## config.mk

```make
export PLATFORM = ihp-sg13g2
export DESIGN_NAME = shiftreg_frame_arbiter
export DESIGN_NICKNAME = d
export VERILOG_FILES = /design/src/rtl/shiftreg_frame_arbiter.sv
export SDC_FILE = /design/constraint.sdc
export NUM_CORES = 1
export LEC_CHECK = 0
export BUFFER_PORTS_ARGS = -buffer_cell sg13g2_buf_2
export CORE_AREA = 20 20 83 86
export DETAILED_ROUTE_END_ITERATION = 12
export DIE_AREA = 0 0 103 106
export GPL_TIMING_DRIVEN = 0
export PLACE_DENSITY = 0.75
export SLEW_MARGIN = 5
export SYNTH_ARGS = -nofsm -noshare
export SYNTH_HDL_FRONTEND = slang
export SYNTH_SLANG_ARGS = --single-unit
```

## constraint.sdc

```tcl
create_clock -name Clock -period 0.8 [get_ports Clock]
set_input_delay 0.2 -clock Clock [delete_from_list [all_inputs] [get_ports Clock]]
set_output_delay 0.2 -clock Clock [all_outputs]
set_load 0.005 [all_outputs]
```

## src/rtl/shiftreg_frame_arbiter.sv

```systemverilog
// Round-robin sequencer sharing one WIDTH x DEPTH shift chain between two requesters.
// Optional fill watchdog enabled by defining SHIFTREG_FRAME_TIMEOUT_EN.
module shiftreg_frame_arbiter #(
  parameter int unsigned WIDTH   = 16,
  parameter int unsigned DEPTH   = 8,
  parameter int unsigned TIMEOUT = 16
) (
  input  logic             Clock,
  input  logic             Reset,
  input  logic             Req0,
  input  logic             Req1,
  input  logic [WIDTH-1:0] Din0,
  input  logic [WIDTH-1:0] Din1,
  input  logic             Vld0,
  input  logic             Vld1,
  output logic             Rdy0,
  output logic             Rdy1,
  output logic [1:0]       Gnt,
  output logic [WIDTH-1:0] Sr_Din,
  output logic             Sr_Shift,
  output logic             Sr_Clear,
  output logic             Frame_Valid,
  output logic             Frame_Owner,
  input  logic             Frame_Ack,
  output logic             Timeout
);

  localparam int unsigned CW = (DEPTH > 2) ? $clog2(DEPTH) : 1;

  if (DEPTH < 2 || TIMEOUT < 1) begin : g_bad_cfg
    $error("shiftreg_frame_arbiter: DEPTH must be >= 2 and TIMEOUT >= 1");
  end

  typedef enum logic [1:0] {IDLE, CLEAR, FILL, FULL} state_t;

  state_t        state;
  logic [CW-1:0] count;
  logic          last_owner;

  logic             owner;
  logic             owner_req;
  logic             owner_vld;
  logic [WIDTH-1:0] owner_din;
  logic             fill_rdy;
  logic             beat;

  // Owner mux and handshake decode from registered state/grant
  always_comb begin
    owner     = Gnt[1];
    owner_req = owner ? Req1 : Req0;
    owner_vld = owner ? Vld1 : Vld0;
    owner_din = owner ? Din1 : Din0;
    fill_rdy  = (state == FILL) && owner_req;
    beat      = fill_rdy && owner_vld;
    Rdy0        = fill_rdy && Gnt[0];
    Rdy1        = fill_rdy && Gnt[1];
    Sr_Shift    = beat;
    Sr_Din      = (state == FILL) ? owner_din : '0;
    Sr_Clear    = (state == CLEAR);
    Frame_Valid = (state == FULL);
  end

`ifdef SHIFTREG_FRAME_TIMEOUT_EN
  localparam int unsigned TW = $clog2(TIMEOUT + 1);
  logic [TW-1:0] idle_cnt;
`endif

  always_ff @(posedge Clock or posedge Reset) begin
    if (Reset) begin
      state       <= IDLE;
      Gnt         <= 2'b00;
      count       <= '0;
      last_owner  <= 1'b1;
      Frame_Owner <= 1'b0;
      Timeout     <= 1'b0;
`ifdef SHIFTREG_FRAME_TIMEOUT_EN
      idle_cnt    <= '0;
`endif
    end else begin
      Timeout <= 1'b0;
      case (state)
        IDLE: begin
          if (Req0 || Req1) begin
            state <= CLEAR;
            // On contention the requester that did not own the chain last wins
            if (Req0 && Req1) Gnt <= last_owner ? 2'b01 : 2'b10;
            else if (Req0)    Gnt <= 2'b01;
            else              Gnt <= 2'b10;
          end
        end
        CLEAR: begin
          count <= '0;
`ifdef SHIFTREG_FRAME_TIMEOUT_EN
          idle_cnt <= '0;
`endif
          state <= FILL;
        end
        FILL: begin
          if (!owner_req) begin
            state      <= IDLE;
            Gnt        <= 2'b00;
            last_owner <= owner;
          end else if (beat) begin
`ifdef SHIFTREG_FRAME_TIMEOUT_EN
            idle_cnt <= '0;
`endif
            if (count == CW'(DEPTH - 1)) begin
              state       <= FULL;
              Frame_Owner <= owner;
            end else begin
              count <= count + 1'b1;
            end
          end
`ifdef SHIFTREG_FRAME_TIMEOUT_EN
          else if (idle_cnt == TW'(TIMEOUT - 1)) begin
            state      <= IDLE;
            Gnt        <= 2'b00;
            last_owner <= owner;
            Timeout    <= 1'b1;
          end else begin
            idle_cnt <= idle_cnt + 1'b1;
          end
`endif
        end
        FULL: begin
          if (Frame_Ack) begin
            state      <= IDLE;
            Gnt        <= 2'b00;
            last_owner <= owner;
          end
        end
        default: state <= IDLE;
      endcase
    end
  end

endmodule

```

## Word level (Yosys, flattened, before mapping)

Index checks and enable logic that the tools add are counted.

- $add $sub $neg: 1
- $mul: 0
- Div/mod/pow operators: 0
- $lt $le $gt $ge: 0
- Equal/unequal tests: 12
- Shift operators: 0
- Muxes and demuxes: 23
- Bitwise logic cells: 0
- Reduce and logical (&&, ||, !) cells: 15

Operator list:

| cell | number |
|---|---|
| 2-to-1 mux 16 bit | 2 |
| 2-to-1 mux 2 bit | 10 |
| AND reduction 4 bit | 4 |
| != test 2 bit, second input constant | 5 |
| 2-to-1 mux 3 bit | 3 |
| one-hot mux 2 bit (4 select lines) | 1 |
| one-hot mux 2 bit (3 select lines) | 1 |
| one-hot mux 3 bit (2 select lines) | 1 |
| logical AND 1 bit | 5 |
| == test 2 bit, second input constant | 2 |
| 2-to-1 mux 1 bit | 4 |
| nonzero test 2 bit | 2 |
| adder 3 x 1 -> 3 bit, second input constant | 1 |
| == test 3 bit, second input constant | 1 |
| != test 3 x 2 -> 1 bit, second input constant | 1 |
| != test 3 bit, second input constant | 1 |
| AND reduction 3 bit | 1 |
| nonzero test 3 bit | 1 |
| == test 2 x 1 -> 1 bit, second input constant | 1 |
| logical NOT 2 bit | 1 |
| != test 2 x 1 -> 1 bit, second input constant | 1 |
| one-hot mux 1 bit (2 select lines) | 1 |
| logical OR 1 bit | 1 |

- Bits in registers: 9
- Latch bits: 0
- Memory bits (writable): 0
- Bits in read-only memories: 0
- Input bits: 39
- Output and inout bits: 25
- Memories: 0

## Longest topological paths before layout

Gate-level depths: netlist (run 1).

- Depth after elaboration: 6
- Mapped depth: 6
- Depth with buffers taken out: 4

## Worst setup path before layout (run 1)

No wires, ideal clock.

- Kind: register -> output
- From: register state[0]
- To: output Sr_Din[0]
- Arrival: 0.623 ns
- Data required time: 0.600 ns
- Setup slack: -0.023 ns
- Stages on the path, launching flop included: 5
- Path buffers: 2
- Cells stage by stage: dfrbpq_1 -> nand2b_2 -> buf_4 -> buf_1 -> a21oi_1

- Cells in the longest elaborated chain, start to end: 2

RTL lines:

| what | RTL line | RTL |
|---|---|---|
| start, declared | 36 | `state_t state;` |
| start signal, assigned | 70 | `state <= IDLE;` |
| start signal, assigned | 84 | `state <= CLEAR;` |
| start signal, assigned | 96 | `state <= FILL;` |
| == test 2 bit | 58 | `Sr_Din = (state == FILL) ? owner_din : '0;` |
| 2-to-1 mux 16 bit | 58 |  |
| end, declared | 19 | `output logic [WIDTH-1:0] Sr_Din,` |

No other way between the ends.

## Worst setup path after layout (run 1)

- From: register Gnt[1]
- To: output Sr_Din[3]

- Cells in the longest elaborated chain, start to end: 2

RTL lines:

| what | RTL line | RTL |
|---|---|---|
| start, declared | 18 | `output logic [1:0] Gnt,` |
| start signal, assigned | 86 | `if (Req0 && Req1) Gnt <= last_owner ? 2'b01 : 2'b10;` |
| 2-to-1 mux 16 bit | 52 | `owner_din = owner ? Din1 : Din0;` |
| 2-to-1 mux 16 bit | 58 |  |

No other way between the ends.

==> summary by stage, run 1 <==
Die
For this floorplan the total number of well-tap instances is 0. The effective utilization at floorplan is 39.9%. The core region is between 3000 and 4000 sq um. The count of standard-cell rows is 16. The die outline width is 103 um. The die footprint is 10900 sq um.

In this run the count of I/O pins placed on the die edge is 64. The die height is 106 um.

Setup path
Walking the worst path, the cells encountered are buf_8 > buf_16 > inv_8 > buf_16 > buf_16 > buf_16 > nand2_2 > a21oi_2 > buf_2. The largest individual stage delay along the critical path comes from the cell sg13g2_dfrbpq_2. The number of buffers and inverters on the critical path is 7. Counting buffers and inverters, the worst setup path is 9 cells deep. In this design, the largest share of critical-path delay is due to buffers and inverters. For this run, the slowest stage of the critical path takes 0.20 ns. Along the worst path, the maximum fanout reaches 8.

The critical path startpoint category is a register. The class of the most critical setup path is register to output port. For the worst flop-to-flop path, the logic depth is 7. The cell type with the highest occurrence count on the critical path is sg13g2_buf_16. STA classifies the critical path endpoint as an output port. STA puts the critical path data required time at 0.60 ns.

For the worst setup path, the data arrival time is 0.93 ns.

Logic synthesis
Counting every net in the synthesized netlist gives 166. The count of warnings emitted by yosys is 1. After synthesis, the netlist uses 26 different library cells. A synthesized cell averages 11.9 sq um.

The synthesis-stage register bit count is 9. The sequential cell area fraction in the yosys report is 29.3%. The synthesized instance count is ~130. In this run the cell area of the synthesized design comes to ~1500 sq um.

Pwr
The internal power summed over all cells is 2.57 mW. The sequential group share of total power is 22.4%. In this run switching power makes up 33.9% of total power.

The switching power total is 1.32 mW. The relative contribution of the clock network to total power is 4.7%. The power density normalized to cell area is around 1300 nW/um^2. The static leakage is 84.2 nW.

The worst-case IR drop observed on VDD is between 10 and 15 mV. Per report_power, the combinational group accounts for 72.9% of the total.

Clock tree
At the later pin of the worst-skew pair, clock insertion delay measures between 0.15 and 0.2 ns. The number of hold buffers added after CTS is 0. Counting along the longest clock path gives a buffer depth of 2. The CTS tree is done. The cell sitting at the root of the clock tree is a sg13g2_buf_2. For this design, the sink count on the clock tree is 9. After clock tree synthesis, the clock-pin slew on the worst setup and hold paths is roughly 0.050 ns. The deepest level of the CTS H-tree is 1. In this run, CTS created clock tree buffers numbering 3.

Place
The number of input and output port buffers inserted is 62. The detailed placer's ending HPWL is 4030 um. Including well taps, the total number of placed cells is approximately 200. The instance area at placement is ~2100 sq um. At the end of routability-driven placement, the weighted congestion stood at 0.628.

Cells and area
The multi-input combinational cell area is 1050 sq um. With fillers left out, the area of the finished cells amounts to ~3000 sq um. The number of diodes is 0. Relative to the synthesized area, the layout overhead comes to 96.5%.

Cells with a size suffix above 1 make up 59.0% of the layout. For this run, the share of the core covered by cells in the final layout is 78.4%. The net count reported at finish is 267.

The sequential standard cell area is 446 sq um. The final-layout fill cell count is 160. The final standard cell count with taps included and fillers excluded is 227.

Worst hold path
Counting instances, the worst hold path has a depth of 3. The worst min-delay path category is input port to register.

Drt
The routed wire length is 5920 um. The routed via count divided by cell count is 5.48. Detailed routing inserted a total of 1244 vias. The DRC violations left is 0.

The number of nets still failing antenna checks after routing is 0. The detailed router finished its first iteration with 51 violations. The average routed wire per standard cell is 26.1 um.

Before antenna repair, the detailed router went through 4 iterations.

Global route
The initial antenna violation count is 0. The overall global routing resource usage is under 10%. The number of global-route vias before repair is approximately 1.3k. The residual overflow from global routing is 0. The first global-routing pass estimated 9060 um of wire. Entering global routing, the biggest net connects 9 pins.

Timing
The achievable frequency is 0.886 GHz. Measured against its own limit, the worst slew margin works out to 90.2%. The count of pins over their slew limit is 0. The minimum clock period is 1.13 ns.

Setup violations remaining at the end of the flow were counted as 29. The count of final hold-check violations is 0. The share of the clock period used by the worst path is 141%.

Setup repair after global routing could not meet its margin everywhere. On the final layout, the worst clock skew is approximately 0.004 ns. The number of max-fanout violations in the final report is 0.

Once routing completed, OpenROAD measured the worst setup slack at -0.329 ns. For the pin with the worst max-slew slack, the measured transition is 0.246 ns.

Outcome
The run finished, with violations left. The checks that failed: setup timing.

Job
The max capacitance violation total is 0.
## timing repair
item,CTS,global route
hold endpoints to repair,0,0
gates resized for setup,78,16
endpoints found under the setup margin,30,30
pin swaps,21,8
setup buffers,28,6
## Yosys cell counts
| cell type | count | area share (%) |
|---|---|---|
| sg13g2_nand2_1 | 40 | 19 |
| sg13g2_a21oi_1 | 20 | 12 |
| sg13g2_dfrbpq_1 | 9 | 29 |
| sg13g2_o21ai_1 | 8 | 4.8 |
| sg13g2_inv_1 | 7 | 2.5 |
| sg13g2_nand3_1 | 5 | 3.0 |
| sg13g2_and2_1 | 4 | 2.4 |
| sg13g2_buf_1 | 4 | 1.9 |
| sg13g2_nor2_1 | 4 | 1.9 |
| sg13g2_a21o_1 | 2 | 1.7 |
| sg13g2_a221oi_1 | 2 | 1.9 |
| sg13g2_and3_1 | 2 | 1.7 |
| sg13g2_buf_2 | 2 | 1.2 |
| sg13g2_buf_8 | 2 | 3.1 |
| sg13g2_mux2_1 | 2 | 2.4 |
| sg13g2_nand3b_1 | 2 | 1.7 |
| sg13g2_nor2b_1 | 2 | 1.2 |
| sg13g2_nor4_1 | 2 | 1.4 |
| sg13g2_a21oi_2 | 1 | 0.96 |
| sg13g2_a22oi_1 | 1 | 0.72 |
| sg13g2_buf_4 | 1 | 0.96 |
| sg13g2_inv_2 | 1 | 0.48 |
| sg13g2_nand2_2 | 1 | 0.72 |
| sg13g2_nand2b_2 | 1 | 0.96 |
| sg13g2_nor3_2 | 1 | 1.1 |
| sg13g2_tielo | 1 | 0.48 |
## cells in the final DEF, fill, tap and decap left out, drive strengths merged
cell type    n
dfrbpq       9
o21ai        8
nand3b       2
nand2b       1
a21oi       21
nor4         2
nor3         1
nand3        5
mux2         2
a22oi        1
nand2       41
a21o         2
nor2b        2
and3         2
a221oi       2
nor2         4
tielo        1
and2         4
inv          9
buf        108
## stage by stage
| stage | power [mW] | setup TNS [ns] | hold WS (ns) | worst slack, ns |
|---|---|---|---|---|
| floorplan | 1.67 | -0.000568 | 0.284 | -0.000568 |
| global placement | 2.13 | -1.79 | 0.292 | -0.140 |
| detailed placement | 2.24 | -8.43 | 0.290 | -0.580 |
| CTS | 3.77 | -7.44 | 0.216 | -0.332 |
| global route | 4.08 | -8.70 | 0.220 | -0.376 |
| finish | 3.88 | -7.36 | 0.217 | -0.329 |
## flip-flops by register name, summed over array words and instances, names as in the netlist
signal and flops:
count 3, Gnt 2, state 2, Frame_Owner 1, last_owner 1
## cells by family after synthesis
logic type / synth area share (%)
buf+inv: 10.2
compound gates: 22.2
flops: 29.3
other cells: 0.482
mux: 2.41
simple gates: 35.4
## power by group through the flow
stage | Clock [mW] | Combinational (mW) | Sequential (mW)
global placement | 0 | 1.26 | 0.876
finish | 0.182 | 2.83 | 0.870
CTS | 0.181 | 2.74 | 0.853
floorplan | 0 | 0.806 | 0.860
global route | 0.199 | 3.00 | 0.879
detailed placement | 0 | 1.36 | 0.881
## metal layers
layer	vias to the layer above	routed length, um	track usage (%)
Metal2	564	2880	19.1
Metal3	53	2670	11.6
Metal1	627	-	-
Metal4	0	378	1.10
Metal5	-	0	0
## final cells by class
type,count,share of cell area (%)
buffer,8,6.81
clock buffer,3,0.920
clock inverter,1,0.184
inverter,8,1.90
multi-input combinational,100,35.6
sequential,9,15.1
tie,1,0.245
timing repair buffer,97,39.2
## worst reg2reg max path: stages, from the launching register on
cell             delay [ns]
sg13g2_dfrbpq_2        0.21
sg13g2_buf_8           0.08
sg13g2_buf_2           0.08
sg13g2_nand3_1         0.13
sg13g2_buf_2           0.13
sg13g2_nand2_2         0.06
sg13g2_a21oi_2         0.07
sg13g2_a221oi_1        0.10
## final timing paths
path | start | to | slack [ns]
max | Gnt[1]$_DFFE_PP0P_ | Sr_Din[3] | -0.33
max in group asynchronous | Reset | count[0]$_DFFE_PP0P_ | 0.25
min | Vld1 | Frame_Owner$_DFFE_PP0P_ | 0.22
max reg2reg | Gnt[1]$_DFFE_PP0P_ | count[1]$_DFFE_PP0P_ | -0.19
min reg2reg | Frame_Owner$_DFFE_PP0P_ | Frame_Owner$_DFFE_PP0P_ | 0.30
min in group asynchronous | Reset | last_owner$_DFFE_PP1P_ | 0.24
Power figures use the tool's default switching activity.
==> inputs of run 2 (changes only) <==
- ABC_AREA: default -> 1
- PLACE_DENSITY: 0.75 -> 0.73
==> run 2 against run 1 <==
Against the previous run: the run still ends with setup timing unresolved; hold slack better by 0.023 ns; combinational power is 19% lower; fmax is 6.1% lower; clock skew is 0.0034 ns higher; cell count is 1.3% lower; largest power group unchanged.
==> summary by stage, run 2 <==
Outcome
Status: complete, but fails checks (unchanged). Violated checks: setup timing (unchanged).

Pwr
The portion of total power attributed to combinational logic was 67.4% (was 72.9%). The sequential group share of total power is 27.3% (was 22.4%). The static leakage came to 99.8 nW (was 84.2 nW). The power density normalized to cell area was 1360 nW/um^2 (was 1310 nW/um^2). The switching power total is 1.24 mW (was 1.32 mW). The switching part of the total is 36.4% (was 33.9%).

The relative contribution of the clock network to total power came to 5.3% (was 4.7%). The worst supply voltage drop on vdd is 18.1 mV (was 11.7 mV). The internal power summed over all cells came to 2.17 mW (was 2.57 mW).

Logic synthesis
Synth top area cells: sg13g2_dfrbpq_1 31%, sg13g2_o21ai_1 13%, sg13g2_nand2_1 12%, sg13g2_a21oi_1 11%, sg13g2_inv_1 9.8% (was sg13g2_dfrbpq_1 29%, sg13g2_nand2_1 19%, sg13g2_a21oi_1 12%, sg13g2_o21ai_1 4.8%, sg13g2_buf_8 3.1%). The area share of the leading cell type in the synthesized netlist was 30.6% (was 29.3%). The cell with the most instances after synthesis is sg13g2_inv_1 (was sg13g2_nand2_1). The number of library cell types mapped by synthesis is 18 (was 26). The primary flip-flop cell chosen by synthesis mapping is sg13g2_dfrbpq_1 (unchanged).

The count of warnings emitted by yosys is 1 (unchanged). The mean instance size in the synthesized netlist is 10.8 sq um (was 11.9 sq um). The net count after synthesis is 173 (was 166).

Most numerous cell types in the synthesized netlist: 26 x sg13g2_inv_1, 24 x sg13g2_nand2_1, 21 x sg13g2_o21ai_1, 18 x sg13g2_a21oi_1, 9 x sg13g2_dfrbpq_1 (was 40 x sg13g2_nand2_1, 20 x sg13g2_a21oi_1, 9 x sg13g2_dfrbpq_1, 8 x sg13g2_o21ai_1, 7 x sg13g2_inv_1). The synthesis-stage register bit count came to 9 (unchanged). The post-synth design cell area is 1440 sq um (was 1510 sq um). The synthesized instance count is 134 (was 127). The sequential cell area fraction in the yosys report is 30.6% (was 29.3%).

The cell taking the most area after synthesis is sg13g2_dfrbpq_1 (unchanged).

Timing
The minimum clock period is 1.20 ns (was 1.13 ns). The setup slack of the critical path after layout is -0.403 ns (was -0.329 ns). The count of pins over their slew limit is 0 (unchanged). The number of max-fanout violations in the final report came to 0 (unchanged). The max-slew headroom at the worst pin is 90.0% (was 90.2%). The setup clock skew after layout came to 0.00731 ns (was 0.00395 ns).

The transition time at the pin with the least slew margin was 0.250 ns (was 0.246 ns). The setup violation total in the final timing report is 30 (was 29). The count of final hold-check violations came to 0 (unchanged). The achievable frequency is 0.832 GHz (was 0.886 GHz). RSZ-0062 raised after global routing: true (unchanged).

The share of the clock period used by the worst path is 150% (was 141%).

Cells and area
The largest register by flop count is count (unchanged). Commonest cells after routing, fill and taps aside: 70 x sg13g2_buf_2, 24 x sg13g2_inv_1, 21 x sg13g2_o21ai_1 (was 76 x sg13g2_buf_2, 27 x sg13g2_nand2_1, 17 x sg13g2_a21oi_2). The fraction of layout instances using a drive strength above 1 is 46.9% (was 59.0%). The final-layout fill cell count is 212 (was 160). The area added between synthesis and finish is 74.6% (was 96.5%).

The sequential standard cell area is 446 sq um (unchanged). The final standard cell count with taps included and fillers excluded was 224 (was 227). The flip-flop count of the largest register, all copies and words added is 3 (unchanged). Largest registers: count (3), Gnt (2), state (2) (unchanged). The multi-input combinational cell area is 806 sq um (was 1050 sq um). The most frequent standard cell in the layout excluding fill and tap cells is sg13g2_buf_2 (unchanged). The number of diodes came to 0 (unchanged). The net count reported at finish is 264 (was 267).

Clock tree
The deepest level of the CTS H-tree is 1 (unchanged). The clock latency reported for the late side of the worst-skew pair is 0.16 ns (about the same). The number of hold buffers added after CTS was 0 (unchanged). The CTS tree is done (unchanged). The deepest clock path buffer count was 2 (unchanged). The clock-pin slew on the worst setup and hold paths is 0.06 ns (was 0.05 ns).

The cell at the root of the clock tree is sg13g2_buf_2 (unchanged). The clock sink count is 9 (unchanged). The total clock buffers created by CTS came to 3 (unchanged).

Global route
The maximum number of pins on one net before global-route repair came to 9 (unchanged). The global-route wire length before repair is 7550 um (was 9060 um). The residual overflow from global routing is 0 (unchanged).

The overall global routing resource usage is 6.32% (was 7.62%). The initial antenna violation count came to 0 (unchanged). The number of global-route vias before repair came to 1127 (was 1337).

Drt
The number of nets still failing antenna checks after routing was 0 (unchanged). The number of vias after detailed routing came to 1155 (was 1244). The Metal4 layer wire length in the routed design was 83 um (was 378 um). The Metal2 wire length is 2580 um (was 2880 um). The DRC violations left was 0 (unchanged). The routed via count divided by cell count came to 5.16 (was 5.48). The first-pass iteration count of the detailed router is 4 (unchanged).

The average routed wire per standard cell was 22.6 um (was 26.1 um). The routed wire length is 5060 um (was 5920 um). The count of routing violations after the opening detailed-route iteration is 74 (was 51). The sum of Metal3 wire segment lengths after detailed routing was 2400 um (was 2670 um).

Place
The number of input and output port buffers inserted is 62 (unchanged). The final weighted congestion in routability-driven placement was 0.614 (was 0.628). The number of placed cells counting well taps is 203 (was 198). The pre-CTS worst setup slack was -0.501 ns (was -0.580 ns).

The detailed placer's ending HPWL is 4030 um (about the same).

Worst hold path
The worst min-delay path category is input port to asynchronous set/reset pin (was input port to register).

Setup path
The biggest fanout along the worst timing path was 3 (was 8). The cell type with the highest occurrence count on the critical path is sg13g2_buf_16 (unchanged). The peak per-stage delay on the critical path came to 0.21 ns (was 0.20 ns). The buffers plus inverters on the worst setup path is 6 (was 7).

The worst setup path startpoint is state[1]$_DFFE_PP0P_ (was Gnt[1]$_DFFE_PP0P_). The data arrival time of the worst path came to 1.00 ns (was 0.93 ns). The kind of end point of the critical path is an output port (unchanged). The critical path startpoint category is a register (unchanged). The cell type group with the largest total delay on the critical path is buffers and inverters (unchanged). Critical path cell sequence: inv_4 > nor2_2 > buf_8 > buf_16 > buf_16 > buf_1 > o21ai_1 > a21oi_1 > buf_2 (was buf_8 > buf_16 > inv_8 > buf_16 > buf_16 > buf_16 > nand2_2 > a21oi_2 > buf_2).

The worst reg2reg path startpoint is state[1]$_DFFE_PP0P_ (was Gnt[1]$_DFFE_PP0P_). The last element of the critical path was Sr_Din[10] (was Sr_Din[3]). The cell with the biggest individual delay on the critical path was sg13g2_dfrbpq_2 (unchanged). The required time at the endpoint of the critical path came to 0.60 ns (about the same). The path length in cells of the critical path came to 9 (unchanged). The worst flop-to-flop path endpoint was count[1]$_DFFE_PP0P_ (unchanged). The number of cells traversed by the worst register-to-register path was 11 (was 7). The class of the most critical setup path is register to output port (unchanged). The flop-to-flop setup slack is -0.26 ns (was -0.19 ns).

Die
The die footprint is 10900 sq um (unchanged). The die outline width is 103 um (unchanged). The number of well taps was 0 (unchanged). The effective utilization at floorplan is 38.2% (was 39.9%). The die height is 106 um (unchanged). The I/O pin total was 64 (unchanged). The core footprint is 3770 sq um (unchanged). The count of standard-cell rows is 16 (unchanged).

Job
The max capacitance violation total is 0 (unchanged).
-- run 2: cell types whose count changed after synthesis, sizes merged, moves of 3 or more --
cell,change
o21ai,+13
nor2,+6
nand2,-14
and2,-3
buf,-3
inv,+20
a21oi,-3
-- run 2: metrics by stage --
step / util, % / area [sq um] / total power [mW] / hold slack (ns) / setup TNS, ns
finish: 66.6 / 2510 / 3.41 / 0.240 / -9.09
floorplan: - / 1460 / 1.78 / 0.269 / 0
global placement: 53.6 / 2020 / 2.28 / 0.280 / -2.19
detailed placement: 54.9 / 2070 / 2.40 / 0.290 / -8.69
CTS: 63.7 / 2410 / 3.19 / 0.240 / -8.80
global route: 66.6 / 2510 / 3.62 / 0.242 / -11.03
-- run 2: worst reg2reg max path, stage delays in order (launching register included) --
cell and delay [ns]:
sg13g2_dfrbpq_2 0.21, sg13g2_inv_4 0.03, sg13g2_nor2_2 0.07, sg13g2_buf_8 0.09, sg13g2_buf_1 0.08, sg13g2_buf_8 0.07, sg13g2_nand3_1 0.08, sg13g2_buf_1 0.09
sg13g2_nand2_2 0.05, sg13g2_nand2_2 0.07, sg13g2_nand2_1 0.04, sg13g2_nand2_1 0.05
-- run 2: worst min path at each step --
stage / startpoint / end / slack, ns
floorplan: last_owner$_DFFE_PP1P_ / last_owner$_DFFE_PP1P_ / 0.27
global placement: last_owner$_DFFE_PP1P_ / last_owner$_DFFE_PP1P_ / 0.28
detailed placement: last_owner$_DFFE_PP1P_ / last_owner$_DFFE_PP1P_ / 0.29
CTS: Reset / count[2]$_DFFE_PP0P_ / 0.24
global route: Reset / count[2]$_DFFE_PP0P_ / 0.24
finish: Reset / count[2]$_DFFE_PP0P_ / 0.24
-- run 2: final cells by class --
type                            count  share of cell area [%]
Clock buffer                        3                    1.08
Clock inverter                      1                   0.216
Tie cell                            1                   0.289
Buffer                              6                    4.04
Timing Repair Buffer               86                    37.7
Inverter                           28                    6.85
Sequential cell                     9                    17.7
Multi-Input combinational cell     90                    32.0
-- run 2: routing by layer --
| layer | global-route usage (%) | share of wire, % |
|---|---|---|
| Metal4 | 0 | 1.6 |
| Metal2 | 16.1 | 51 |
| Metal3 | 10.1 | 47 |
| Metal5 | 0 | 0 |
-- run 2: what timing repair did --
item | in CTS | in global routing
setup buffers | 13 | 9
pin swaps | 3 | 9
resized for setup | 35 | 15
endpoints found under the setup margin | 30 | 30
cloned | 0 | 0
-- run 2: power groups by stage --
| stage | clock, mW | combinational, mW | sequential (mW) |
|---|---|---|---|
| floorplan | 0 | 0.848 | 0.934 |
| global placement | 0 | 1.33 | 0.944 |
| detailed placement | 0 | 1.45 | 0.952 |
| CTS | 0.183 | 2.08 | 0.924 |
| global route | 0.199 | 2.48 | 0.941 |
| finish | 0.182 | 2.30 | 0.931 |
-- run 2: cells by family (layout without fill, tap and decap cells) --
group | after synthesis | count (layout) | share of synthesized area (%)
flip-flops | 9 | 9 | 30.6
AND/OR/NAND/NOR | 51 | 51 | 28.7
AO/OA/AOI/OAI | 39 | 39 | 24.6
other | 1 | 1 | 0.504
buffers and inverters | 34 | 124 | 15.6
==> inputs of run 3 (changes only) <==
- REMOVE_ABC_BUFFERS: default -> 1
==> run 3 against run 2 <==
Against the previous run: the flow still finishes with violations (setup timing); hold slack better by 0.014 ns; total power fell by 10%; first-iteration DRC count fell by 4.1%; register-to-register slack got worse by 0.02 ns; final area down 6.9%; flip-flop and latch count unchanged.
==> summary by stage, run 3 (synthesis results as in run 2) <==
Worst hold path
The worst min-delay path category is input port to asynchronous set/reset pin (unchanged).

Cells and area
The largest register by flop count is count (unchanged). The area added between synthesis and finish is 62.5% (was 74.6%). The number of diodes is 0 (unchanged).

Largest registers: count (3), Gnt (2), state (2) (unchanged). The most frequent standard cell in the layout excluding fill and tap cells was sg13g2_buf_2 (unchanged). The net count reported at finish is 256 (was 264). The fraction of layout instances using a drive strength above 1 is 48.1% (was 46.9%). The flip-flop count of the largest register, all copies and words added is 3 (unchanged).

The final core utilization was 62.0% (was 66.6%). Commonest cells after routing, fill and taps aside: 69 x sg13g2_buf_2, 25 x sg13g2_inv_1, 21 x sg13g2_o21ai_1 (was 70 x sg13g2_buf_2, 24 x sg13g2_inv_1, 21 x sg13g2_o21ai_1).

Die
The core footprint is 3770 sq um (unchanged). The I/O pin total was 64 (unchanged). The die height is 106 um (unchanged).

The die outline width is 103 um (unchanged). The die footprint came to 10900 sq um (unchanged). The count of standard-cell rows is 16 (unchanged). The number of well taps is 0 (unchanged). The effective utilization at floorplan is 38.2% (unchanged).

Global route
The overall global routing resource usage was 6.37% (was 6.32%). The residual overflow from global routing came to 0 (unchanged). The number of global-route vias before repair is 1113 (was 1127). The initial antenna violation count is 0 (unchanged).

The maximum number of pins on one net before global-route repair was 9 (unchanged). The global-route wire length before repair is 7460 um (was 7550 um).

Pwr
The power density normalized to cell area is 1310 nW/um^2 (was 1360 nW/um^2). The static leakage was 107 nW (was 99.8 nW). The total power consumption of the routed design was 3.06 mW (was 3.41 mW).

The worst supply voltage drop on vdd was 10.9 mV (was 18.1 mV).

Timing
The setup slack of the critical path after layout is -0.310 ns (was -0.403 ns). The share of the clock period used by the worst path is 139% (was 150%). The minimum clock period is 1.11 ns (was 1.20 ns). The max-slew headroom at the worst pin is 90.1% (was 90.0%).

The setup clock skew after layout came to 0.00568 ns (was 0.00731 ns). The final total negative setup slack is -7.56 ns (was -9.09 ns). The count of pins over their slew limit is 0 (unchanged).

The number of max-fanout violations in the final report was 0 (unchanged). The achievable frequency was 0.901 GHz (was 0.832 GHz). The setup violation total in the final timing report is 30 (unchanged). The count of final hold-check violations is 0 (unchanged). RSZ-0062 raised after global routing: true (unchanged).

The transition time at the pin with the least slew margin came to 0.248 ns (was 0.250 ns).

Setup path
The data arrival time of the worst path came to 0.91 ns (was 1.00 ns). The kind of end point of the critical path is an output port (unchanged). The flop-to-flop setup slack is -0.28 ns (was -0.26 ns). The required time at the endpoint of the critical path is 0.60 ns (about the same). The worst reg2reg path startpoint is Gnt[1]$_DFFE_PP0P_ (was state[1]$_DFFE_PP0P_). The cell with the biggest individual delay on the critical path is sg13g2_dfrbpq_2 (unchanged). The biggest fanout along the worst timing path was 7 (was 3). The worst flop-to-flop path endpoint is count[0]$_DFFE_PP0P_ (was count[1]$_DFFE_PP0P_). The peak per-stage delay on the critical path is 0.22 ns (was 0.21 ns). The class of the most critical setup path is register to output port (unchanged). The buffers plus inverters on the worst setup path came to 4 (was 6).

The number of cells traversed by the worst register-to-register path is 10 (was 11). The cell type group with the largest total delay on the critical path is buffers and inverters (unchanged). Critical path cell sequence: inv_4 > nor2_2 > buf_8 > nand3_1 > inv_1 > buf_2 (was inv_4 > nor2_2 > buf_8 > buf_16 > buf_16 > buf_1 > o21ai_1 > a21oi_1 > buf_2). The critical path startpoint category is a register (unchanged).

Drt
The count of routing violations after the opening detailed-route iteration is 71 (was 74). The routed via count divided by cell count came to 5.33 (was 5.16). The first-pass iteration count of the detailed router is 4 (unchanged).

The number of vias after detailed routing is 1151 (was 1155). The number of nets still failing antenna checks after routing is 0 (unchanged). The routed wire length was 5130 um (was 5060 um).

The average routed wire per standard cell is 23.7 um (was 22.6 um). The DRC violations left is 0 (unchanged).

Clock tree
The deepest clock path buffer count is 2 (unchanged). The clock sink count was 9 (unchanged). The CTS tree is done (unchanged). The total clock buffers created by CTS is 3 (unchanged). The clock-pin slew on the worst setup and hold paths is 0.06 ns (about the same). The deepest level of the CTS H-tree is 1 (unchanged). The cell at the root of the clock tree was sg13g2_buf_2 (unchanged). The clock latency reported for the late side of the worst-skew pair is 0.16 ns (about the same).

Outcome
Status: complete, but fails checks (unchanged). Violated checks: setup timing (unchanged).

Job
The max capacitance violation total is 0 (unchanged).

Place
The final weighted congestion in routability-driven placement came to 0.613 (was 0.614). The detailed placer's ending HPWL was 3920 um (was 4030 um). The pre-CTS worst setup slack is -0.461 ns (was -0.501 ns).

The number of input and output port buffers inserted is 62 (unchanged).
-- run 3: per-stage QoR --
stage / instance area, sq um / instances / hold WS, ns
floorplan: 1380 / 128 / 0.269
global placement: 1940 / 190 / 0.280
detailed placement: 2010 / 200 / 0.285
CTS: 2220 / 213 / 0.247
global route: 2340 / 216 / 0.241
finish: 2340 / 216 / 0.254
-- run 3: layer usage --
layer / track usage [%] / vias up / wire length (um)
Metal5: 0 / - / 25
Metal4: 0 / 4 / 221
Metal3: 11.5 / 50 / 2640
Metal2: 14.3 / 506 / 2240
Metal1: - / 591 / -
-- run 3: area by class of cell --
class | count | area, sq um
Tie cell | 1 | 7.26
Sequential cell | 9 | 446
Timing Repair Buffer | 84 | 851
Inverter | 28 | 181
Multi-Input combinational cell | 90 | 822
Fill cell | 215 | 1430
Clock buffer | 3 | 27.2
Clock inverter | 1 | 5.44
-- run 3: how the worst max path moves through the flow --
stage	to	from	depth (start not counted)	slack, ns
5_1_grt	Sr_Din[0]	state[1]$_DFFE_PP0P_	6	-0.41
3_3_place_gp	Rdy0	state[1]$_DFFE_PP0P_	5	-0.41
6_report	Sr_Shift	state[1]$_DFFE_PP0P_	6	-0.31
2_1_floorplan	Frame_Owner$_DFFE_PP0P_	state[1]$_DFFE_PP0P_	6	-0.20
4_1_cts	Sr_Din[0]	state[1]$_DFFE_PP0P_	6	-0.32
3_5_place_dp	Frame_Owner$_DFFE_PP0P_	state[1]$_DFFE_PP0P_	8	-0.46
-- run 3: worst reg2reg max path, stage delays in order (launching register included) --
cell and delay, ns:
sg13g2_dfrbpq_2 0.21, sg13g2_buf_2 0.11, sg13g2_nand2_2 0.08, sg13g2_nand2_2 0.05
sg13g2_buf_1 0.07, sg13g2_buf_1 0.07, sg13g2_nand2b_1 0.07, sg13g2_nand2_1 0.10
sg13g2_nand2_2 0.11, sg13g2_nand2_2 0.05, sg13g2_nand2_2 0.04
-- run 3: what timing repair did --
item                       in CTS  in global routing
hold buffers                    0                  0
resized for setup              29                 16
setup endpoints to repair      30                 31
hold endpoints to repair        0                  0
setup buffers                  13                  3
pin swaps                       7                  5
-- run 3: power breakdown --
part	switching [mW]	internal, mW
registers	0.0857	0.846
logic	1.03	0.914
clock network	0.104	0.0784
